===== config.mk =====
export PLATFORM = ihp-sg13g2
export DESIGN_NAME = passcode_sequencer
export DESIGN_NICKNAME = d
export VERILOG_FILES = /design/src/rtl/passcode_sequencer_pkg.sv /design/src/rtl/passcode_sequencer_lockout_timer.sv /design/src/rtl/passcode_sequencer.sv
export SDC_FILE = /design/constraint.sdc
export NUM_CORES = 1
export LEC_CHECK = 0
export BUFFER_PORTS_ARGS = -buffer_cell sg13g2_buf_4
export CAP_MARGIN = 20
export CORE_MARGIN = 24
export CORE_UTILIZATION = 51
export DETAILED_ROUTE_END_ITERATION = 12
export PLACE_DENSITY = 0.76
export REMOVE_ABC_BUFFERS = 1
export SLEW_MARGIN = 10
export SYNTH_ARGS = -nofsm -noshare
export SYNTH_HDL_FRONTEND = slang
export SYNTH_SLANG_ARGS = --single-unit

===== constraint.sdc =====
create_clock -name Clock_In -period 0.9 [get_ports Clock_In]
set_input_delay 0.09 -clock Clock_In [delete_from_list [all_inputs] [get_ports Clock_In]]
set_output_delay 0.09 -clock Clock_In [all_outputs]
set_load 0.01 [all_outputs]

===== src/rtl/passcode_sequencer_pkg.sv =====
// Shared types and constants for the passcode sequencer: FSM state encodings,
// pass/fail result codes and small width/saturation helpers.
package passcode_sequencer_pkg;

    typedef enum logic [1:0] {
        ST_IDLE    = 2'b00,
        ST_COMPARE = 2'b01,
        ST_DECIDE  = 2'b10,
        ST_LOCKOUT = 2'b11
    } state_e;

    localparam logic [1:0] PF_NONE = 2'b00;
    localparam logic [1:0] PF_PASS = 2'b01;
    localparam logic [1:0] PF_FAIL = 2'b10;

    // Bit-index width that stays legal for a single-bit code.
    function automatic int idx_width(input int n);
        return (n > 1) ? $clog2(n) : 1;
    endfunction

    function automatic logic [1:0] sat_inc2(input logic [1:0] v, input logic [1:0] lim);
        return (v < lim) ? (v + 2'd1) : v;
    endfunction

endpackage


===== src/rtl/passcode_sequencer_lockout_timer.sv =====
// Lockout duration timer: a Start_In pulse loads LOCKOUT_CYCLES and Expired_Out
// pulses during the last cycle of the window.
module passcode_sequencer_lockout_timer #(
    parameter int LOCKOUT_CYCLES = 50000
) (
    input  logic Clock_In,
    input  logic Reset_n_In,
    input  logic Start_In,
    output logic Expired_Out
);

    localparam int CNT_W = $clog2(LOCKOUT_CYCLES + 1);

    logic [CNT_W-1:0] cnt_q;
    logic [CNT_W-1:0] cnt_d;
    logic             expired_q;
    logic             expired_d;

    // Down-counter next state; a fresh start always reloads.
    always_comb begin
        cnt_d = cnt_q;
        if (Start_In) begin
            cnt_d = CNT_W'(LOCKOUT_CYCLES);
        end else if (cnt_q != CNT_W'(0)) begin
            cnt_d = cnt_q - CNT_W'(1);
        end else begin
            cnt_d = cnt_q;
        end
        expired_d = (cnt_d == CNT_W'(1));
    end

    // Counter and expiry registers.
    always_ff @(posedge Clock_In) begin
        if (!Reset_n_In) begin
            cnt_q     <= CNT_W'(0);
            expired_q <= 1'b0;
        end else begin
            cnt_q     <= cnt_d;
            expired_q <= expired_d;
        end
    end

    assign Expired_Out = expired_q;

endmodule


===== src/rtl/passcode_sequencer.sv =====
// Serial passcode check for the unlock path: latches both codes, compares MSB
// first, reports pass/fail and tracks consecutive failures. PASSCODE_LOCKOUT_EN
// adds a timed lockout after MAX_ATTEMPTS consecutive failures.
module passcode_sequencer
    import passcode_sequencer_pkg::*;
#(
    parameter int CODE_BITS      = 16,
    parameter int MAX_ATTEMPTS   = 3,
    parameter int LOCKOUT_CYCLES = 50000
) (
    input  logic                 Clock_In,
    input  logic                 Reset_n_In,
    input  logic                 Start_In,
    input  logic [CODE_BITS-1:0] Entered_Code_In,
    input  logic [CODE_BITS-1:0] Stored_Code_In,
    output logic                 Busy_Out,
    output logic                 LastBitFlag_Out,
    output logic                 MissMatch_Flag_Out,
    output logic [1:0]           Pass_Fail_Out,
    output logic                 Done_Out,
    output logic                 Locked_Out,
    output logic [1:0]           Attempts_Out
);

    localparam int         IDX_W   = idx_width(CODE_BITS);
    localparam logic [1:0] MAX_ATT = 2'(MAX_ATTEMPTS);

    generate
        if (MAX_ATTEMPTS < 1 || MAX_ATTEMPTS > 3) begin : g_bad_max_attempts
            $error("passcode_sequencer: MAX_ATTEMPTS must be in 1..3");
        end
        if (LOCKOUT_CYCLES < 1) begin : g_bad_lockout_cycles
            $error("passcode_sequencer: LOCKOUT_CYCLES must be >= 1");
        end
    endgenerate

    state_e               state_q, state_d;
    logic [IDX_W-1:0]     idx_q, idx_d;
    logic [CODE_BITS-1:0] ent_q, ent_d;
    logic [CODE_BITS-1:0] sto_q, sto_d;
    logic                 mm_q, mm_d;
    logic [1:0]           pf_q, pf_d;
    logic                 done_q, done_d;
    logic [1:0]           att_q, att_d;
    logic                 busy_q, busy_d;
    logic                 last_q, last_d;

`ifdef PASSCODE_LOCKOUT_EN
    logic timer_start_s;
    logic timer_expired_s;
    logic locked_q, locked_d;

    passcode_sequencer_lockout_timer #(
        .LOCKOUT_CYCLES (LOCKOUT_CYCLES)
    ) u_lockout_timer (
        .Clock_In    (Clock_In),
        .Reset_n_In  (Reset_n_In),
        .Start_In    (timer_start_s),
        .Expired_Out (timer_expired_s)
    );
`endif

    // Next-state and next-output logic for the check sequence.
    always_comb begin
        state_d = state_q;
        idx_d   = idx_q;
        ent_d   = ent_q;
        sto_d   = sto_q;
        mm_d    = mm_q;
        pf_d    = pf_q;
        done_d  = 1'b0;
        att_d   = att_q;
`ifdef PASSCODE_LOCKOUT_EN
        timer_start_s = 1'b0;
`endif
        case (state_q)
            ST_IDLE: begin
                if (Start_In) begin
                    ent_d   = Entered_Code_In;
                    sto_d   = Stored_Code_In;
                    idx_d   = IDX_W'(CODE_BITS - 1);
                    mm_d    = 1'b0;
                    pf_d    = PF_NONE;
                    state_d = ST_COMPARE;
                end else begin
                    state_d = ST_IDLE;
                end
            end
            ST_COMPARE: begin
                mm_d = mm_q | (ent_q[idx_q] ^ sto_q[idx_q]);
                if (idx_q == IDX_W'(0)) begin
                    state_d = ST_DECIDE;
                end else begin
                    idx_d = idx_q - IDX_W'(1);
                end
            end
            ST_DECIDE: begin
                done_d = 1'b1;
                if (mm_q) begin
                    pf_d  = PF_FAIL;
                    att_d = sat_inc2(att_q, MAX_ATT);
`ifdef PASSCODE_LOCKOUT_EN
                    if (att_d == MAX_ATT) begin
                        state_d       = ST_LOCKOUT;
                        timer_start_s = 1'b1;
                    end else begin
                        state_d = ST_IDLE;
                    end
`else
                    state_d = ST_IDLE;
`endif
                end else begin
                    pf_d    = PF_PASS;
                    att_d   = 2'd0;
                    state_d = ST_IDLE;
                end
            end
            ST_LOCKOUT: begin
`ifdef PASSCODE_LOCKOUT_EN
                // Result stays FAIL across the lockout; only the count is cleared.
                if (timer_expired_s) begin
                    att_d   = 2'd0;
                    state_d = ST_IDLE;
                end else begin
                    state_d = ST_LOCKOUT;
                end
`else
                state_d = ST_IDLE;
`endif
            end
            default: begin
                state_d = ST_IDLE;
            end
        endcase

        busy_d = (state_d != ST_IDLE);
        last_d = (state_d == ST_COMPARE) && (idx_d == IDX_W'(0));
`ifdef PASSCODE_LOCKOUT_EN
        locked_d = (state_d == ST_LOCKOUT);
`endif
    end

    // State and registered outputs; reset wins over any simultaneous request.
    always_ff @(posedge Clock_In) begin
        if (!Reset_n_In) begin
            state_q <= ST_IDLE;
            idx_q   <= IDX_W'(0);
            ent_q   <= {CODE_BITS{1'b0}};
            sto_q   <= {CODE_BITS{1'b0}};
            mm_q    <= 1'b0;
            pf_q    <= PF_NONE;
            done_q  <= 1'b0;
            att_q   <= 2'd0;
            busy_q  <= 1'b0;
            last_q  <= 1'b0;
        end else begin
            state_q <= state_d;
            idx_q   <= idx_d;
            ent_q   <= ent_d;
            sto_q   <= sto_d;
            mm_q    <= mm_d;
            pf_q    <= pf_d;
            done_q  <= done_d;
            att_q   <= att_d;
            busy_q  <= busy_d;
            last_q  <= last_d;
        end
    end

`ifdef PASSCODE_LOCKOUT_EN
    // Lockout indicator register.
    always_ff @(posedge Clock_In) begin
        if (!Reset_n_In) begin
            locked_q <= 1'b0;
        end else begin
            locked_q <= locked_d;
        end
    end

    assign Locked_Out = locked_q;
`else
    assign Locked_Out = 1'b0;
`endif

    assign Busy_Out           = busy_q;
    assign LastBitFlag_Out    = last_q;
    assign MissMatch_Flag_Out = mm_q;
    assign Pass_Fail_Out      = pf_q;
    assign Done_Out           = done_q;
    assign Attempts_Out       = att_q;

endmodule


==> impl_metrics.toml, run 1 <==
[floorplan]
nWellTaps = 0
core_um2 = 8054
rows = 23
die-area_um2 = 19880
initial_utilization = 0.5474
ioPinCount = 44
die_height_um = 141.0
dieWidth_um = 141.0

[timing]
finClkSkew_ns = 0.005554
fmax_mhz = 1119
slew_headroom = 0.9319
finalSetupViolCount = 0
slew_violations = 0
fin_crit_ns = 0.8939
hold_viol = 0
finalCritPeriodShare = 0.9933
tightest_slew_ns = 0.1708
rsz0062_at_grt = "yes"
drv_fanout = 0
fin_ws_ns = 0.006069
whs_ns = 0.01763

[run]
drv_cap = 0

[routing]
drtIter0Drc = 173
drc = 0
wl_metal2_um = 4802
drtPass1Iterations = 4
route.metal3.wl_um = 3497
finalWirelength_um = 8539
via_count = 1997
avgRoutedWirePerCell_um = 22.89
route.metal4.wl_um = 238
post_drt_via_cell_ratio = 5.354
postRouteAntennaNets = 0

[synth]
synth_comb_area_leader = "compound AO/OA/AOI/OAI gates"
synth_cells = 242
synth-seq-cells = 46
synth_compound_area_frac = 0.1889
synth-seq-area-share = 0.5111
synth_area_um2 = 4409
synth-simple-area-share = 0.1613
avgSynthCellArea_um2 = 18.22
ys.flop_type = "dfrbpq_1"
yosys-mux-area-fraction = 0.03004
synthXorXnorAreaFrac = 0.05268
yosysWarningCount = 1
ys_types = 34

[setup_path]
path_buf_inv = 2
crit_chain = "nand2b_2 -> nor2_2 -> buf_8 -> buf_16 -> nand2_2 -> a21oi_2"
cpLargestDelayFamily = "simple AND/OR/NAND/NOR gates"
slowest_stage = "dfrbpq_2"
crit_fanout = 8
critPathKind = "register to register"
max_stage_delay_ns = 0.19
worstPathArrival_ns = 1.00
worst_ep_required_time_ns = 1.01
endpoint_kind = "register"
critPathLaunchType = "register"

[clock_network]
cts.htree.levels = 3
clkSlewWorstSetupHoldPaths_ns = 0.05
cts-root-buf = "buf_4"
cts_buffer_depth = 2
cts_num_sinks = 46
cts_tree = "built"
insertion_delay_ns = 0.23
cts_buffers = 9

[final_layout]
diodes = 0
layout_common_cells = "56 x buf_4, 46 x tiehi, 37 x o21ai_1"
drive_gt1_frac = 0.4129
area_growth_pct = 39.26
fin_nets = 408
final_common_cell = "buf_4"

[grt]
grt_usage = 0.05901
grt_pass1_vias = 2083
overflow = 0
grt_max_degree = 9
grt_pass1_wl_um = 13000
antenna_found_initial = 0

[worst_hold_path]
worstHoldPathType = "input port to register"

[placed_design]
gp_congestion = 0.4852
place_ws_ns = -0.007540
numPortBuffers = 42
dpl.hpwl_um = 6258

[pwr]
power_w = 0.004619
leakagePower_nw = 169.5
ir_drop_v = 0.009533
power_density_nw_per_um2 = 752.3

[status]
status = "completed"
final cells by class:
cell class | instances | area [um^2]
fill | 340 | 1914
timing repair buffer | 93 | 1357
tie | 47 | 341.1
clock buffer | 9 | 130.6
clock inverter | 2 | 10.89
inverter | 5 | 29.03
multi-input combinational | 171 | 1998
sequential | 46 | 2273
kinds of logic (layout without fill, tap and decap cells):
family,count (synthesis),after routing
other,2,47
multiplexers,4,4
AO/OA/AOI/OAI,78,78
AND/OR/NAND/NOR,73,73
flip-flops,46,46
XOR/XNOR,16,16
buffers and inverters,23,109
path summary, 6_finish.rpt:
check / from / to / slack [ns] / cells past startpoint
hold / removal: Stored_Code_In[9] / sto_q[9] / 0.02 / 3
hold reg to reg: Attempts_Out[1] / Attempts_Out[1] / 0.31 / 2
setup reg to reg: state_q[1] / sto_q[7] / 0.006 / 6
setup / recovery: state_q[1] / sto_q[7] / 0.006 / 6
what timing repair did:
action	in CTS	in global routing
gates resized for setup	8	32
hold buffers	0	11
pin swaps	8	29
setup buffers	4	2
endpoints found under the hold margin	0	11
setup endpoints to repair	4	43
metrics by stage:
step           std cells  utilization  setup TNS (ns)  cell area (um^2)
2_1_floorplan        269            -          -39.51              4531
3_3_place_gp         345       0.6896               0              5554
3_5_place_dp         345       0.6896       -0.007540              5554
4_1_cts              360       0.7207       -0.002042              5804
5_1_grt              373       0.7623         -0.9903              6140
6_report             373       0.7623               0              6140
metal layers:
metal	global-route usage	part of all wire	vias up
Metal1	-	-	1085
Metal2	0.1494	0.56	872
Metal3	0.09309	0.41	40
Metal4	0	0.028	0
Metal5	0	0	-
synthesized netlist by cell type (3+ instances only):
| cell | n | area share |
|---|---|---|
| nand3_1 | 4 | 0.0082 |
| nor2_1 | 9 | 0.015 |
| inv_1 | 5 | 0.0062 |
| buf_8 | 4 | 0.021 |
| and2_1 | 4 | 0.0082 |
| nand2_2 | 30 | 0.074 |
| xnor2_1 | 8 | 0.026 |
| mux4_1 | 3 | 0.026 |
| nand2_1 | 9 | 0.015 |
| xor2_1 | 8 | 0.026 |
| a21oi_1 | 16 | 0.033 |
| nor3_1 | 6 | 0.012 |
| buf_1 | 12 | 0.020 |
| dfrbpq_1 | 46 | 0.51 |
| o21ai_1 | 37 | 0.076 |
| a21oi_2 | 20 | 0.066 |
power breakdown:
group | internal [W] | switching (W)
logic | 0.000433 | 0.000373
clock network | 0.000374 | 0.000438
registers | 0.00293 | 0.0000672
total | 0.00374 | 0.000878
state kept, by name, indices dropped and copies added (netlist names), 2 cells and up:
| name | flops |
|---|---|
| Pass_Fail_Out | 2 |
| state_q | 2 |
| sto_q | 16 |
| Attempts_Out | 2 |
| idx_q | 4 |
| ent_q | 16 |
worst reg2reg max path: cells and delay by family, from the launching register on:
family | cells | stage delay [ns]
AND/OR/NAND/NOR | 3 | 0.28
flip-flops | 1 | 0.19
buffers and inverters | 2 | 0.22
AO/OA/AOI/OAI | 1 | 0.07
No activity file was read; power rests on OpenSTA's default activity.
==> run 2, diff against run 1 <==
- clock period: 0.9 -> 0.8 ns (I/O delays scaled with it)
==> impl_metrics.toml, run 2 (synthesis gave the netlist of run 1 again) <==
[status]
violations = "negative setup slack"
status = "finished with violations"

[placed_design]
place_ws_ns = -0.1618
numPortBuffers = 42
dpl.hpwl_um = 6681
gp_congestion = 0.4866

[final_layout]
drive_gt1_frac = 0.4057
layout_common_cells = "53 x buf_4, 46 x tiehi, 41 x buf_1"
final_common_cell = "buf_4"
fin_nets = 459
area_growth_pct = 55.84
diodes = 0
n_fill_cell = 267
top_regs = "ent_q x16, sto_q x16, idx_q x4"

[worst_hold_path]
worstHoldPathType = "input port to register"
whs_path_depth = 3
holdPathEnd = "sto_q[8]"
hp-start = "Stored_Code_In[8]"

[timing]
drv_fanout = 0
fin_crit_ns = 0.9280
fmax_mhz = 1078
finClkSkew_ns = 0.006807
finalSetupViolCount = 40
fin_tns_setup_ns = -3.566
slew_headroom = 0.9044
slew_violations = 0
hold_viol = 0
finalCritPeriodShare = 1.160
rsz0062_at_grt = "yes"
tightest_slew_ns = 0.2397
fin_ws_ns = -0.1280

[pwr]
leakagePower_nw = 146.8
ir_drop_v = 0.01897
power_density_nw_per_um2 = 790.9

[clock_network]
cts_num_sinks = 46
cts-root-buf = "buf_4"
clkSlewWorstSetupHoldPaths_ns = 0.05
cts_tree = "built"
cts.htree.levels = 3
cts_buffers = 9
insertion_delay_ns = 0.23
cts_buffer_depth = 2

[setup_path]
path_buf_inv = 3
crit_fanout = 8
worst_ep_required_time_ns = 0.91
max_stage_delay_ns = 0.20
r2r_start = "state_q[1]"
slowest_stage = "dfrbpq_2"
r2r_cells = 6
critPathLaunchType = "register"
r2r-end = "ent_q[9]"
ff2ff_setup_slack_ns = -0.13
crit_chain = "nand2b_2 -> buf_2 -> buf_8 -> buf_16 -> o21ai_1 -> a21oi_2"
worstPathArrival_ns = 1.04
cpLargestDelayFamily = "buffers and inverters"
endpoint_kind = "register"
critPathKind = "register to register"

[floorplan]
initial_utilization = 0.5474
nWellTaps = 0
ioPinCount = 44
dieWidth_um = 141.0
die-area_um2 = 19880
die_height_um = 141.0
core_um2 = 8054
rows = 23

[grt]
antenna_found_initial = 0
grt_max_degree = 9
grt_usage = 0.06456
grt_pass1_vias = 2289
grt_pass1_wl_um = 14280
overflow = 0

[run]
drv_cap = 0

[routing]
avgRoutedWirePerCell_um = 22.37
drtIter0Drc = 181
postRouteAntennaNets = 0
post_drt_via_cell_ratio = 5.203
finalWirelength_um = 9483
drtPass1Iterations = 4
via_count = 2206
drc = 0
[run 2: cell count changes in the layout (fill, tap and decap cells not counted)]
| cell | change |
|---|---|
| a21oi_2 | +5 |
| buf_2 | +4 |
| buf_4 | -3 |
| dlygate4sd3_1 | +13 |
| buf_1 | +23 |
| nor3_1 | -1 |
| dfrbpq_1 | +3 |
| a21oi_1 | -5 |
| buf_8 | +14 |
| nor3_2 | +1 |
| dfrbpq_2 | -3 |
[run 2: where the power goes]
group	switching, W	internal, W	total (W)
clock	0.000505	0.000421	0.000926
combinational	0.000493	0.000651	0.00114
sequential	0.0000664	0.00330	0.00336
[run 2: what timing repair did]
| action | 4_1_cts | 5_1_grt |
|---|---|---|
| setup buffers | 5 | 3 |
| pin swaps | 40 | 21 |
| hold buffers | 9 | 15 |
| hold endpoints to repair | 9 | 15 |
| resized for setup | 49 | 22 |
| setup endpoints to repair | 42 | 44 |
[run 2: tightest hold or removal path: stages]
cell	delay (ns)
buf_4	0.06
nand2_2	0.03
a21oi_2	0.04
[run 2: worst max-delay path by stage]
stage,start,end,cells after the start
after global placement,state_q[1],ent_q[10],5
final,state_q[1],ent_q[9],6
after global routing,sto_q[14],MissMatch_Flag_Out,5
after CTS,sto_q[12],MissMatch_Flag_Out,5
after floorplan,state_q[1],idx_q[2],4
after detailed placement,sto_q[14],MissMatch_Flag_Out,5
[run 2: routing by layer]
layer | wire length [um] | vias up | global-route usage
Metal1 | - | 1187 | -
Metal2 | 5543 | 959 | 0.1767
Metal3 | 3541 | 55 | 0.09112
Metal4 | 366 | 5 | 0.0007013
Metal5 | 32 | - | 0
[run 2: area by class of cell]
| class | count | area [um^2] | share of cell area |
|---|---|---|---|
| Multi-Input combinational cell | 171 | 2032 | 0.2957 |
| Clock inverter | 2 | 10.89 | 0.001584 |
| Inverter | 5 | 29.03 | 0.004225 |
| Clock buffer | 9 | 130.6 | 0.01901 |
| Tie cell | 47 | 341.1 | 0.04964 |
| Timing Repair Buffer | 144 | 2059 | 0.2997 |
| Sequential cell | 46 | 2268 | 0.3301 |
[run 2: through the flow]
stage / util / hold WS (ns) / instances / cell area [um^2] / total power [W]
2_1_floorplan: - / 0.1665 / 269 / 4531 / 0.003815
3_3_place_gp: 0.7265 / 0.2434 / 384 / 5851 / 0.004222
3_5_place_dp: 0.7265 / 0.2449 / 384 / 5851 / 0.004252
4_1_cts: 0.8063 / 0.0004772 / 409 / 6494 / 0.005336
5_1_grt: 0.8531 / -0.001872 / 424 / 6871 / 0.005644
6_report: 0.8531 / 0.01324 / 424 / 6871 / 0.005434
==> run 3, diff against run 2 <==
- ABC_CLOCK_PERIOD_IN_PS: unset -> 800
- PLACE_DENSITY: 0.76 -> 0.79
==> impl_metrics.toml, run 3 (synthesis gave the netlist of run 1 again) <==
[routing]
drc = 0
postRouteAntennaNets = 0
route.metal3.wl_um = 3588
finalWirelength_um = 9474
post_drt_via_cell_ratio = 5.152
wl_metal2_um = 5394
route.metal4.wl_um = 474
avgRoutedWirePerCell_um = 22.50
drtIter0Drc = 127
drtPass1Iterations = 4
via_count = 2169

[final_layout]
top_regs = "ent_q x16, sto_q x16, idx_q x4"
layout_common_cells = "57 x buf_4, 46 x tiehi, 44 x buf_1"
fin_nets = 456
final_common_cell = "buf_4"
design_area_um2 = 6828
diodes = 0
drive_gt1_frac = 0.4181
area_growth_pct = 54.86

[floorplan]
core_um2 = 8054
ioPinCount = 44
die_height_um = 141.0
rows = 23
initial_utilization = 0.5474
die-area_um2 = 19880
dieWidth_um = 141.0
nWellTaps = 0

[setup_path]
ff2ff_setup_slack_ns = -0.11
crit_fanout = 8
r2r_cells = 6
critPathKind = "register to register"
worstPathArrival_ns = 1.02
endpoint_kind = "register"
worst_ep_required_time_ns = 0.91
critPathLaunchType = "register"
r2r_start = "state_q[1]"
r2r-end = "idx_q[3]"

[grt]
antenna_found_initial = 0
grt_usage = 0.06634
grt_pass1_vias = 2249
overflow = 0
grt_pass1_wl_um = 14640
grt_max_degree = 9

[worst_hold_path]
holdPathEnd = "ent_q[9]"
whs_path_depth = 3
hp-start = "Entered_Code_In[9]"
worstHoldPathType = "input port to register"

[timing]
rsz0062_at_grt = "yes"
slew_headroom = 0.9125
hold_viol = 0
finClkSkew_ns = 0.004901
tightest_slew_ns = 0.2195
slew_violations = 0
finalSetupViolCount = 39
drv_fanout = 0
fin_tns_setup_ns = -2.880
fmax_mhz = 1101
fin_crit_ns = 0.9087
fin_ws_ns = -0.1087
finalCritPeriodShare = 1.136

[placed_design]
gp_congestion = 0.4804
dpl.hpwl_um = 6738
dpl_cell_area_um2 = 5875
numPortBuffers = 42

[clock_network]
cts_num_sinks = 46
cts.htree.levels = 3
insertion_delay_ns = 0.23
cts_buffers = 9
cts_tree = "built"
clkSlewWorstSetupHoldPaths_ns = 0.04
cts-root-buf = "buf_4"
cts_buffer_depth = 2

[pwr]
p_seq_frac = 0.620
p_switching_w = 0.001053
comb_power_share = 0.213
ir_drop_v = 0.007465
p_int_w = 0.004376
p_sw_frac = 0.1940
power_density_nw_per_um2 = 795.2
leakagePower_nw = 147.1
clkPwrFrac = 0.167

[status]
status = "finished with violations"
violations = "negative setup slack"

[run]
drv_cap = 0
run 3: worst max path at each step:
stage,cells past startpoint,endpoint,slack [ns],from
global placement,5,MissMatch_Flag_Out,-0.1,ent_q[14]
finish,6,idx_q[3],-0.11,state_q[1]
detailed placement,5,MissMatch_Flag_Out,-0.11,ent_q[14]
global route,6,idx_q[3],-0.16,state_q[1]
CTS,6,idx_q[3],-0.11,state_q[1]
floorplan,4,idx_q[2],-1.21,state_q[1]
run 3: power by group through the flow:
stage	sequential, W	combinational (W)	clock, W
floorplan	0.00341	0.000401	0
global placement	0.00338	0.000838	0
detailed placement	0.00339	0.000865	0
CTS	0.00336	0.000983	0.000945
global route	0.00337	0.00125	0.00102
finish	0.00336	0.00116	0.000908
run 3: metrics by stage:
step             util  cells  worst slack (ns)  hold WS, ns  power [W]
3_5_place_dp   0.7294    386           -0.1121       0.2439   0.004256
3_3_place_gp   0.7294    386          -0.09545       0.2432   0.004222
4_1_cts        0.7858    406           -0.1051    0.0005189   0.005285
2_1_floorplan       -    269            -1.213       0.1665   0.003815
6_report       0.8477    421           -0.1087      0.01761   0.005429
5_1_grt        0.8477    421           -0.1592    0.0002004   0.005641
run 3: repair_timing:
item / 4_1_cts / 5_1_grt
setup buffers: 5 / 1
endpoints found under the setup margin: 41 / 45
hold endpoints to repair: 4 / 14
gates resized for setup: 33 / 40
pin swaps: 23 / 37
hold buffers: 4 / 14
gates cloned: 0 / 0
run 3: cell type report:
class	count	area, um^2
Clock inverter	2	10.89
Inverter	5	27.22
Tie cell	47	341.1
Timing Repair Buffer	141	1998
Fill cell	269	1227
Multi-Input combinational cell	171	2050
Clock buffer	9	130.6
Sequential cell	46	2270
run 3: layer usage:
layer,vias to the layer above,share of wire,track usage
Metal3,71,0.38,0.09291
Metal1,1183,-,-
Metal2,912,0.57,0.1816
Metal4,3,0.050,0.001636
Metal5,-,0.0018,0
run 3: critical path: stages, from the launching register on:
cell      delay (ns)
dfrbpq_2        0.19
nand2b_2        0.13
nor2_2          0.12
buf_8           0.14
buf_8           0.08
o21ai_1         0.06
nor2_2          0.06
